===== src/rtl/multicycle_ctrl.sv =====
// Multicycle control unit: fetch/decode/execute sequencer for the 16-bit datapath.
// Controls are decoded from the registered state and ir; memory handshakes gate completion.
module multicycle_ctrl #(
    parameter int unsigned DATA_W = 16,
    parameter int unsigned REG_AW = 4
) (
    input  logic                     clk,
    input  logic                     reset,
    input  logic [DATA_W-1:0]        instr_in,
    input  logic                     mem_ready,
    input  logic [4:0]               flags,
    output logic [DATA_W-1:0]        ir,
    output logic [REG_AW-1:0]        ra_sel,
    output logic [REG_AW-1:0]        rb_sel,
    output logic                     imm_sel,
    output logic [(1<<REG_AW)-1:0]   reg_wr_en,
    output logic [1:0]               wb_sel,
    output logic                     addr_sel,
    output logic                     mem_rd,
    output logic                     mem_wr,
    output logic                     flag_en,
    output logic                     pc_inc,
    output logic                     pc_ld,
    output logic                     pc_src,
    output logic                     halted,
    output logic                     illegal,
    output logic [3:0]               state_out
);

    localparam int unsigned NUM_REGS = 1 << REG_AW;

    typedef enum logic [3:0] {
        S_RESET  = 4'd0,
        S_FETCH  = 4'd1,
        S_DECODE = 4'd2,
        S_EXEC   = 4'd3,
        S_LOAD   = 4'd4,
        S_STORE  = 4'd5,
        S_JUMP   = 4'd6,
        S_HALT   = 4'd7
    } state_t;

    state_t                r_state;
    state_t                w_next;
    logic [DATA_W-1:0]     r_ir;
    logic                  r_illegal;
    logic                  w_set_illegal;
    logic [3:0]            w_op;
    logic [3:0]            w_ext;
    logic [3:0]            w_cond;
    logic                  w_is_cmp;
    logic                  w_is_jal;
    logic                  w_cond_ok;
    logic [NUM_REGS-1:0]   w_ra_onehot;

    assign w_op        = r_ir[15:12];
    assign w_ext       = r_ir[7:4];
    assign w_cond      = r_ir[11:8];
    assign w_is_jal    = (w_op == 4'h4) && (w_ext == 4'h8);
    assign w_is_cmp    = (w_op == 4'h0) ? ((w_ext == 4'hB) || (w_ext == 4'hF))
                                        : ((w_op == 4'hB) || (w_op == 4'hF));
    assign w_ra_onehot = NUM_REGS'(1) << r_ir[11:8];

    assign ir        = r_ir;
    assign illegal   = r_illegal;
    assign state_out = 4'(r_state);
    assign ra_sel    = REG_AW'(r_ir[11:8]);
    assign rb_sel    = REG_AW'(r_ir[3:0]);

    // Branch/jump condition from {Z,C,F,N,L}
    always_comb begin
        w_cond_ok = 1'b0;
        case (w_cond)
            4'h0: w_cond_ok = flags[4];
            4'h1: w_cond_ok = !flags[4];
            4'h2: w_cond_ok = flags[3];
            4'h3: w_cond_ok = !flags[3];
            4'h4: w_cond_ok = flags[0];
            4'h5: w_cond_ok = !flags[0];
            4'h6: w_cond_ok = flags[1];
            4'h7: w_cond_ok = !flags[1];
            4'h8: w_cond_ok = flags[2];
            4'h9: w_cond_ok = !flags[2];
            4'hA: w_cond_ok = !flags[0] && !flags[4];
            4'hB: w_cond_ok = flags[0] || flags[4];
            4'hC: w_cond_ok = !flags[1] && !flags[4];
            4'hD: w_cond_ok = flags[1] || flags[4];
            4'hE: w_cond_ok = 1'b1;
            4'hF: w_cond_ok = 1'b0;
        endcase
    end

    always_ff @(posedge clk) begin
        if (reset) begin
            r_state   <= S_RESET;
            r_ir      <= '0;
            r_illegal <= 1'b0;
        end else begin
            r_state <= w_next;
            if (r_state == S_FETCH && mem_ready)
                r_ir <= instr_in;
            if (w_set_illegal)
                r_illegal <= 1'b1;
        end
    end

    // Next state and control decode; everything held inactive during reset
    always_comb begin
        w_next        = r_state;
        w_set_illegal = 1'b0;
        imm_sel       = 1'b0;
        reg_wr_en     = '0;
        wb_sel        = 2'b00;
        addr_sel      = 1'b0;
        mem_rd        = 1'b0;
        mem_wr        = 1'b0;
        flag_en       = 1'b0;
        pc_inc        = 1'b0;
        pc_ld         = 1'b0;
        pc_src        = 1'b0;
        halted        = 1'b0;
        if (!reset) begin
            unique case (r_state)
                S_RESET: w_next = S_FETCH;
                S_FETCH: begin
                    mem_rd = 1'b1;
                    if (mem_ready) begin
                        pc_inc = 1'b1;
                        w_next = S_DECODE;
                    end
                end
                S_DECODE: begin
                    if (r_ir[15:0] == 16'h0000) begin
                        w_next = S_HALT;
                    end else begin
                        case (w_op)
                            4'h0: w_next = S_EXEC;
                            4'h4: begin
                                case (w_ext)
                                    4'h0:       w_next = S_LOAD;
                                    4'h4:       w_next = S_STORE;
                                    4'h8, 4'hC: w_next = S_JUMP;
                                    default: begin
                                        w_next        = S_HALT;
                                        w_set_illegal = 1'b1;
                                    end
                                endcase
                            end
                            4'hC:    w_next = S_JUMP;
                            default: w_next = S_EXEC;
                        endcase
                    end
                end
                S_EXEC: begin
                    flag_en   = 1'b1;
                    imm_sel   = (w_op != 4'h0);
                    reg_wr_en = w_is_cmp ? '0 : w_ra_onehot;
                    w_next    = S_FETCH;
                end
                S_LOAD: begin
                    mem_rd   = 1'b1;
                    addr_sel = 1'b1;
                    wb_sel   = 2'b01;
                    if (mem_ready) begin
                        reg_wr_en = w_ra_onehot;
                        w_next    = S_FETCH;
                    end
                end
                S_STORE: begin
                    mem_wr   = 1'b1;
                    addr_sel = 1'b1;
                    if (mem_ready)
                        w_next = S_FETCH;
                end
                S_JUMP: begin
                    pc_src = (w_op == 4'hC);
                    if (w_is_jal) begin
                        pc_ld     = 1'b1;
                        reg_wr_en = w_ra_onehot;
                        wb_sel    = 2'b10;
                    end else begin
                        pc_ld = w_cond_ok;
                    end
                    w_next = S_FETCH;
                end
                S_HALT:  halted = 1'b1;
                default: w_next = S_RESET;
            endcase
        end
    end

endmodule


===== config.mk =====
export PLATFORM = asap7
export DESIGN_NAME = multicycle_ctrl
export DESIGN_NICKNAME = d
export VERILOG_FILES = /design/src/rtl/multicycle_ctrl.sv
export SDC_FILE = /design/constraint.sdc
export NUM_CORES = 1
export LEC_CHECK = 0
export BUFFER_PORTS_ARGS = -buffer_cell BUFx4_ASAP7_75t_R
export CAP_MARGIN = 10
export CORE_MARGIN = 1
export CORE_UTILIZATION = 30
export CORNER = WC
export CTS_CLUSTER_DIAMETER = 10
export DETAILED_ROUTE_END_ITERATION = 6
export PLACE_DENSITY_LB_ADDON = 0.25
export RECOVER_POWER = 50
export SYNTH_ARGS = -nofsm -noshare
export SYNTH_HDL_FRONTEND = slang
export SYNTH_SLANG_ARGS = --single-unit

===== constraint.sdc =====
# times in ps, capacitances in fF
create_clock -name clk -period 684 [get_ports clk]
set_input_delay 136.8 -clock clk [delete_from_list [all_inputs] [get_ports clk]]
set_output_delay 136.8 -clock clk [all_outputs]
set_load 1 [all_outputs]

* Word level (Yosys, flattened, before mapping)
Index checks and enable logic that the tools add are counted.
Storage, ports and cells: flip-flop bits (word level) 21, output and inout port bits 56, logic and storage cells 104, bits of input ports 24
Cells by class: multiplexer cells 41, eq/ne operators 33, bitwise gates (word level) 1, shift operators 1, reduce and logical (&&, ||, !) cells 25
Operators with widths (number):
- 2-to-1 mux 16 bit | 4
- equality test 4 bit (second input constant) | 15
- case mux 16 bit (3 select lines) | 1
- equality test 4 x 3 -> 1 bit (second input constant) | 10
- 2-to-1 mux 1 bit | 26
- case mux 4 bit (5 select lines) | 1
- equality test 4 x 2 -> 1 bit (second input constant) | 4
- logical NOT 16 bit | 1
- logical NOT 4 bit | 4
- case mux 1 bit (16 select lines) | 1
- left shift 1 x 4 -> 16 bit (first input constant) | 1
- equality test 4 x 1 -> 1 bit (second input constant) | 2
- 2-to-1 mux 4 bit | 2
- case mux 2 bit (3 select lines) | 1
- case mux 3 bit (2 select lines) | 1
- OR reduction 2 bit | 3
- logical NOT 1 bit | 5
- logical AND 1 bit | 4
- logical OR 1 bit | 4
- 2-to-1 mux 2 bit | 2
- case mux 2 bit (2 select lines) | 1
- nonzero test 4 bit | 1
- OR reduction 4 bit | 1
- 2-to-1 mux 3 bit | 1
- other kinds (5) | 5

* Depth between registers and ports, before layout
Gate-level depths: netlist of the first run.
depth in word-level cells 7, mapped depth 7, mapped depth without buffers 5

* Least setup slack after synthesis of the first run
No wires, ideal clock.
path kind input to output, from input port reset, to output port reg_wr_en[10], required time 547.2 ps, arrival 385.5 ps, slack 161.7 ps, buffers on the path 2, stages on the path 6, cells stage by stage BUFx3 -> OR4x1 -> INVx3 -> AO21x2 -> BUFx4f -> AND4x2
Between the ends: word-level cells in the longest chain between the ends 1
RTL lines:
- from (decl) | line 8 | input logic reset,
- 2-to-1 mux 16 bit | line 122 | if (!reset) begin
- to (decl) | line 16 | output logic [(1<<REG_AW)-1:0] reg_wr_en,
Every way passes these cells.

* Worst setup path after layout of the first run
from register r_ir[15], in the netlist ir[15], to output port reg_wr_en[2]
Between the ends: word-level cells in the longest chain between the ends 6, elaborated cells between the ends (all ways) 11, those cells by class eq/ne (3); mux (5); reduce/logical (3)
RTL lines:
- from (decl) | line 45 | logic [DATA_W-1:0] r_ir;
- from (signal assigned) | line 101 | r_ir <= instr_in;
- equality test 4 bit | line 61 | : ((w_op == 4'hB) || (w_op == 4'hF));
- logical OR 1 bit | line 61
- 2-to-1 mux 1 bit | line 60 | assign w_is_cmp = (w_op == 4'h0) ? ((w_ext == 4'hB) || (w_ext == 4'hF))
- 2-to-1 mux 16 bit | line 157 | reg_wr_en = w_is_cmp ? '0 : w_ra_onehot;
- case mux 16 bit (3 select lines) * | line 123 | unique case (r_state)
- 2-to-1 mux 16 bit * | line 122
Mark *: on every way between the ends. The rest lies on a longest branch, timed or not.

==> results of run 1 <==
-- power groups by stage --
stage	Clock [mW]	Sequential, mW	Combinational (mW)
after floorplan	0	0.0329	0.0237
after global placement	0	0.0341	0.0291
after detailed placement	0	0.0342	0.0292
after CTS	0.0134	0.0330	0.0292
after global routing	0.0141	0.0332	0.0303
final	0.0130	0.0329	0.0289
-- metrics by stage --
stage	instance area, sq um	setup slack [ps]	instances	util	hold slack [ps]
finish	30.7	29.4	329	0.402	78.7
global placement	30.6	114	325	0.400	79.3
detailed placement	30.6	112	325	0.400	80.4
global route	30.7	8.78	329	0.402	80.4
floorplan	23.9	162	221	-	76.0
CTS	30.9	25.7	329	0.404	79.7
-- worst max-delay path, cell delays in order (launching register included) --
cell and delay, ps:
DFFHQNx1 114, AND4x2 75, INVx1 16, OR4x1 60, AO32x2 86, AND5x1 52, BUFx4 39
-- routing by layer --
metal  global-route usage  vias to the layer above
M7                      0                        -
M6                      0                        0
M5                 0.0217                        0
M4                 0.0282                       37
M3                  0.109                      124
M2                  0.154                     1082
M1                      -                      853
-- path summary, 6_finish.rpt --
check / start / to / slack (ps)
worst max-delay path: ir[15] / reg_wr_en[2] / 29
worst min-delay path: illegal / illegal / 79
worst max register to register: state_out[0] / ir[1] / 193
worst min register to register: illegal / illegal / 79
-- final cells by class --
class                           count  area share
Sequential cell                    20       0.190
Multi-Input combinational cell    129       0.428
Tie cell                            1     0.00142
Tap cell                           64      0.0607
Clock buffer                        3     0.00711
Clock inverter                      1     0.00237
Inverter                           29      0.0427
Timing Repair Buffer               82       0.268
-- sequential cells by signal, indices dropped and copies added, names as in the netlist --
name	flops
state_out	3
illegal	1
ir	16
-- logic make-up (layout without fill, tap and decap cells) --
logic type | count (synthesis) | in the layout | synth area share
other | 1 | 1 | 0.00183
buffers and inverters | 71 | 115 | 0.201
xor gates and xnor gates | 1 | 1 | 0.00671
AOI/OAI and AO/OA | 58 | 58 | 0.259
and+or+nand+nor | 70 | 70 | 0.287
DFF | 20 | 20 | 0.244
-- placed cells by master (no fill, tap or decap), types with 7 or more instances in the layout --
cell and count:
BUFx4 78, INVx1 27, AO21x1 24, OA211x2 21, DFFHQNx1 20, AND3x1 15, AND2x2 11, AND4x2 11
NOR2x1 7, BUFx2 7
==> results_dict.tcl, run 1 <==
set metrics [dict create \
    slew_viol_final 0 \
    io_buffers 78 \
    clock-sinks 20 \
    synth_ff_type "DFFHQNx1" \
    period_minus_slack_ps 655 \
    power.internal_mw 0.0500 \
    wl_per_cell_microns 1.92 \
    yosysTopAreaCell "DFFHQNx1" \
    cts_hold_buf 0 \
    ioPinCount 80 \
    synthArstFlopShare 0 \
    tns_ps 0 \
    regArea_sq_um 5.83 \
    yosysMostFrequentCell "BUFx2" \
    cts_setup_buffers 0 \
    initial_core_util 0.312 \
    finClkSkew_ps 8.69 \
    status "finished clean" \
    ctsResizeCount 0 \
    netlist_area_sq_um 23.9 \
    final-setup-viol-count 0 \
    combPwrFrac 0.386 \
    rows 32 \
    synth_area_leaders "DFFHQNx1 (24%), OA211x2 (10%), AO21x1 (8.8%)" \
    crit_arrival_ps 518 \
    groute.usage.overall 0.0635 \
    ant_nets 0 \
    first_pass_iters 3 \
    core_sq_um 76.5 \
    max_slew_margin 0.425 \
    multi_input_area_sq_um 13.2 \
    first_iter_violations 54 \
    area_delta_synth_final_pct 28.7 \
    wirelength_microns 633 \
    grt_pass1_wl_microns 982 \
    topRoutingLayerUsed "M5" \
    die_x_microns 10.9 \
    clkLatencyLatePin_ps 72 \
    pwr-share-clk 0.174 \
    synth_seq_cells 20 \
    grt_max_degree 20 \
    fillers 426 \
    grt_setup_unrepaired "false" \
    cts_htree_levels 1 \
    critPathMaxFanout 16 \
    peakVddDrop_v 0.000627 \
    yosys-top-cells-count "BUFx2 (26), AO21x1 (24), INVx1 (22), OA211x2 (21), DFFHQNx1 (20)" \
    drt-m2-wl_microns 271 \
    syn_nets 245 \
    synth_top_area_frac 0.244 \
    p_seq_frac 0.440 \
    grt_overflow 0 \
    clkTransAtPathRegs_ps 61 \
    start_kind "flop" \
    cts_root_buf "BUFx2" \
    grt_pass1_vias 1995 \
    whs_path_depth 1 \
    cap_violations 0 \
    crit_type "flop to primary output" \
    numCtsBuffers 3 \
    cts.path.max_buffers 2 \
    drive_gt1_frac 0.517 \
    synth_cell_types 32 \
    die_area_sq_um 119 \
    end_kind "primary output" \
    vias_per_cell 6.37 \
    wl_m4_microns 64 \
    hold_class "flop to flop" \
    cp.required_ps 547 \
    cts_tree "built" \
    post-route-drc-count 0 \
    n_antenna_cell 0 \
    synth_area_per_cell_sq_um 0.108 \
    synth_cells 221 \
    max_freq_ghz 1.53 \
    fin_nets 290 \
    hold_violations 0 \
    post-route-period-util 0.957 \
    worst_slew_pin_slew_ps 184 \
    hpwl_microns 492 \
    die_h_microns 10.9 \
    globalplace.congestion 0.585 \
    netSwitchingPower_mw 0.0243 \
    reg2reg_depth 5 \
    num_vias 2096 \
    synth-seq-area-share 0.244 \
    p_leak_nw 504 \
    total_power_mw 0.0748 \
    power_density_nw_per_um2 2430 \
    yosys_warnings 1 \
    wl_m3_microns 270 \
    switching_share 0.325 \
]
No activity file was read; power rests on OpenSTA's default activity.
==> run 2, diff against run 1 <==
CTS_BUF_LIST = BUFx16f_ASAP7_75t_R   (was default)
==> run 2 against run 1 <==
  * Critical path type unchanged
  * Fmax grew 5.5%
  * Critical path depth is the same
  * Via count grew 2.1%
  * Largest cell class unchanged
  * Clock skew decreased by 6.9 ps
  * Final cell count stayed put
  * Clock power grew to 2.7 times the previous value
  * Utilization increased by 0.95 points
  * Sequential share of layout area shrank 0.44 points
  * Register-to-register slack improved by 10 ps
  * Die area unchanged
  * Sequential cell count unchanged
==> results_dict.tcl, run 2 (synthesis gave the netlist of run 1 again) <==
set metrics [dict create \
    most-common-layout-cells "BUFx4 (78), INVx1 (28), AO21x1 (24)" \
    reg2reg_to "state_out[1]" \
    crit_type "flop to primary output" \
    max_freq_ghz 1.61 \
    numCtsBuffers 3 \
    status "finished clean" \
    post-route-period-util 0.908 \
    cts_setup_buffers 0 \
    p_leak_nw 521 \
    cts_tree "built" \
    holdPathEnd "illegal" \
    io_buffers 78 \
    tns_ps 0 \
    globalplace.congestion 0.585 \
    ant_nets 0 \
    r2r-start "state_out[0]" \
    end_kind "primary output" \
    clock-sinks 20 \
    max_slew_margin 0.408 \
    whs_path_depth 1 \
    initial_core_util 0.312 \
    final_common_cell "BUFx4" \
    ctsResizeCount 0 \
    setup_ws_ps 63.2 \
    period_minus_slack_ps 621 \
    cts_hold_buf 0 \
    fillers 424 \
    hold_violations 0 \
    cap_violations 0 \
    n_antenna_cell 0 \
    vias_per_cell 6.50 \
    rrSetupSlack_ps 203 \
    first_iter_violations 44 \
    critPathMaxFanout 8 \
    total_power_mw 0.0974 \
    grt_overflow 0 \
    wl_per_cell_microns 1.93 \
    area_delta_synth_final_pct 31.7 \
    cp.required_ps 547 \
    die_area_sq_um 119 \
    dp_cells 325 \
    clkTransAtPathRegs_ps 15 \
    num_vias 2139 \
    crit_arrival_ps 484 \
    reg2reg_depth 6 \
    ioPinCount 80 \
    start_kind "flop" \
    peakVddDrop_v 0.00106 \
    clkLatencyLatePin_ps 50 \
    cts_htree_levels 1 \
    grt_setup_unrepaired "false" \
    die_h_microns 10.9 \
    timing.hold.ws_ps 79.9 \
    hold_class "flop to flop" \
    hpwl_microns 492 \
    die_x_microns 10.9 \
    worst_slew_pin_slew_ps 189 \
    post-route-drc-count 0 \
    fin_nets 290 \
    layout.cells.non_filler 329 \
    grt_max_degree 20 \
    core_sq_um 76.5 \
    final-setup-viol-count 0 \
    topRoutingLayerUsed "M5" \
    largest_register_ffs 16 \
    cts_root_buf "BUFx16f" \
    dp_slack_ps 112 \
    wirelength_microns 635 \
    groute.usage.overall 0.0632 \
    grt_pass1_wl_microns 980 \
    slew_viol_final 0 \
    drive_gt1_frac 0.513 \
    cts.path.max_buffers 2 \
    wl_m4_microns 67 \
    grt_pass1_vias 2001 \
    drt-m2-wl_microns 275 \
    rows 32 \
    finClkSkew_ps 1.79 \
    first_pass_iters 3 \
    power_density_nw_per_um2 3090 \
    wl_m3_microns 265 \
    hp-start "illegal" \
]
[run 2: cell count changes in the layout (fill, tap and decap cells not counted)]
cell | previous run | this run
BUFx2 | 7 | 4
BUFx16f | 0 | 3
INVx1 | 27 | 28
INVx2 | 1 | 0
[run 2: final cells by class]
type                       instances  area, sq um  area share
inverter                          29         1.30      0.0412
tap                               64         1.87      0.0593
multi-input combinational        129         13.2       0.418
clock buffer                       3        0.962      0.0306
timing repair buffer              82         8.25       0.262
tie                                1       0.0437     0.00139
sequential                        20         5.83       0.185
clock inverter                     1       0.0729     0.00232
[run 2: stage by stage]
step	cell area, sq um	util
final	31.5	0.411
after floorplan	23.9	-
after global routing	31.5	0.411
after CTS	31.6	0.413
after global placement	30.6	0.400
after detailed placement	30.6	0.400
[run 2: layer usage]
metal,global-route usage,vias up
M1,-,853
M2,0.153,1108
M3,0.109,141
M4,0.0282,37
M5,0.0207,0
M6,0,0
M7,0,-
[run 2: how the worst max path moves through the flow]
stage            startpoint       endpoint  cells after the start
6_report              ir[9]          pc_ld                      6
5_1_grt        state_out[0]   reg_wr_en[0]                      6
4_1_cts              ir[14]   reg_wr_en[0]                      6
3_5_place_dp          reset   reg_wr_en[3]                      6
3_3_place_gp          reset   reg_wr_en[3]                      6
2_1_floorplan         reset  reg_wr_en[10]                      6
[run 2: critical path: stages, from the launching register on]
cell and delay, ps:
DFFHQNx1 114, INVx1 56, OA211x2 71, OA211x2 49, OR4x1 61, OA31x2 40, BUFx4 41
[run 2: power breakdown]
group          internal (mW)  switching, mW
combinational         0.0160         0.0125
sequential            0.0304        0.00292
clock                 0.0242         0.0109
total                 0.0706         0.0262
==> run 3, diff against run 2 <==
RECOVER_POWER = default   (was 50)
clock period = 613 ps   (was 684 ps; I/O delays follow)
==> run 3 against run 2 <==
  * Combinational power rose by 17%
  * Clock power is 11% higher
  * Critical endpoint is now reg_wr_en[5]
  * Non-clock buffer count grew 4
  * First-iteration DRC count grew to 3.0 times the previous value
  * Count of clock-buffer cells in the layout did not move
  * Sequential share of layout area down 0.32 points
==> results_dict.tcl, run 3 (synthesis gave the netlist of run 1 again) <==
set metrics [dict create \
    peakVddDrop_v 0.00122 \
    final-setup-viol-count 0 \
    clock-sinks 20 \
    cts_tree "built" \
    die_area_sq_um 119 \
    most-common-layout-cells "BUFx4 (78), AO21x1 (24), INVx1 (22)" \
    clkLatencyLatePin_ps 51 \
    worst_slew_pin_slew_ps 125 \
    crit_arrival_ps 472 \
    core_sq_um 76.5 \
    cts_htree_levels 1 \
    slowest_stage "DFFHQNx1" \
    cts_hold_buf 0 \
    max_freq_ghz 1.68 \
    ant_nets 0 \
    final_common_cell "BUFx4" \
    p_leak_nw 533 \
    multi_input_area_sq_um 13.3 \
    r2r-start "state_out[2]" \
    grt_setup_unrepaired "false" \
    total_power_mw 0.110 \
    ctsResizeCount 0 \
    cap_violations 0 \
    combPwrFrac 0.308 \
    netSwitchingPower_mw 0.0300 \
    globalplace.congestion 0.558 \
    slew_viol_final 0 \
    critPathMaxFanout 8 \
    reg2reg_depth 5 \
    path_cells "AND3x1 > AND4x1 > AO21x1 > AO32x1 > AND4x2 > BUFx4" \
    grt_pass1_vias 2107 \
    drive_gt1_frac 0.544 \
    power_density_nw_per_um2 3420 \
    crit_type "flop to primary output" \
    ioPinCount 80 \
    fin_nets 295 \
    whs_path_depth 1 \
    p_seq_frac 0.335 \
    hpwl_microns 505 \
    hold_class "flop to flop" \
    cts_root_buf "BUFx16f" \
    numCtsBuffers 3 \
    holdPathEnd "illegal" \
    finClkSkew_ps 2.12 \
    rows 32 \
    start_kind "flop" \
    largest_register_ffs 16 \
    period_minus_slack_ps 595 \
    die_h_microns 10.9 \
    reg2reg_to "state_out[1]" \
    n_antenna_cell 0 \
    timing.hold.ws_ps 81.5 \
    io_buffers 78 \
    groute.usage.overall 0.0665 \
    pwr-share-clk 0.357 \
    cts_setup_buffers 0 \
    grt_pass1_wl_mm 1.04 \
    end_kind "primary output" \
    initial_core_util 0.312 \
    die_x_microns 10.9 \
    first_iter_violations 131 \
    rrSetupSlack_ps 220 \
    cpPeakStageDelay_ps 100 \
    clkTransAtPathRegs_ps 16 \
    post-route-period-util 0.970 \
    hold_violations 0 \
    num_vias 2218 \
    wirelength_microns 667 \
    tns_ps 0 \
    vias_per_cell 6.64 \
    cp.required_ps 490 \
    grt_max_degree 20 \
    wl_per_cell_microns 2.00 \
    status "finished clean" \
    regArea_sq_um 5.83 \
    post-route-drc-count 0 \
    hp-start "illegal" \
    area_delta_synth_final_pct 34.0 \
    first_pass_iters 4 \
    max_slew_margin 0.611 \
    grt_overflow 0 \
    switching_share 0.273 \
    fillers 423 \
    power.internal_mw 0.0791 \
    cts.path.max_buffers 2 \
]
## run 3: changes by cell type in the layout (fill, tap and decap cells not counted)
cell / change
INVx1: -6
INVx2: +6
BUFx2: +4
AO32x1: +1
NAND2x1: -1
NAND2x2: +1
## run 3: cell type report
class / instances / share of cell area
clock buffers: 3 / 0.0300
clock inverters: 1 / 0.00182
inverters: 29 / 0.0437
multi-input cells: 130 / 0.416
flip-flops and latches: 20 / 0.182
well taps: 64 / 0.0583
tie cells: 1 / 0.00137
repair buffers: 86 / 0.267
## run 3: power by group through the flow
| stage | combinational [mW] | sequential [mW] | clock, mW |
|---|---|---|---|
| floorplan | 0.0264 | 0.0367 | 0 |
| global placement | 0.0335 | 0.0374 | 0 |
| detailed placement | 0.0336 | 0.0374 | 0 |
| CTS | 0.0337 | 0.0367 | 0.0394 |
| global route | 0.0355 | 0.0369 | 0.0406 |
| finish | 0.0337 | 0.0367 | 0.0391 |
## run 3: worst max-delay path: cells and delay by family, from the launching register on
family          cells  cell delay (ps)
compound gates      2              107
buf+inv             1               36
flops               1              100
simple gates        3              176
## run 3: metrics by stage
step                setup WS (ps)  instance area (sq um)  std cells  utilization
floorplan                     119                   23.9        221            -
global placement             73.7                   30.9        329        0.404
detailed placement           69.7                   30.9        329        0.404
CTS                          10.9                   31.9        333        0.417
global route                 5.08                   32.0        334        0.419
finish                       18.1                   32.0        334        0.419
## run 3: worst max path at each step
stage                 from       endpoint  slack (ps)
global route        ir[15]  reg_wr_en[12]           5
detailed placement  ir[15]   reg_wr_en[3]          70
finish              ir[15]   reg_wr_en[5]          18
global placement     reset   reg_wr_en[3]          74
CTS                 ir[15]   reg_wr_en[3]          11
floorplan            reset  reg_wr_en[10]         119
## run 3: layer usage
metal / global-route usage / wire [microns] / vias up
M1: - / - / 867
M2: 0.161 / 281 / 1167
M3: 0.114 / 287 / 147
M4: 0.0299 / 67 / 37
M5: 0.0221 / 31 / 0
M6: 0 / 0 / 0
M7: 0 / 0 / -
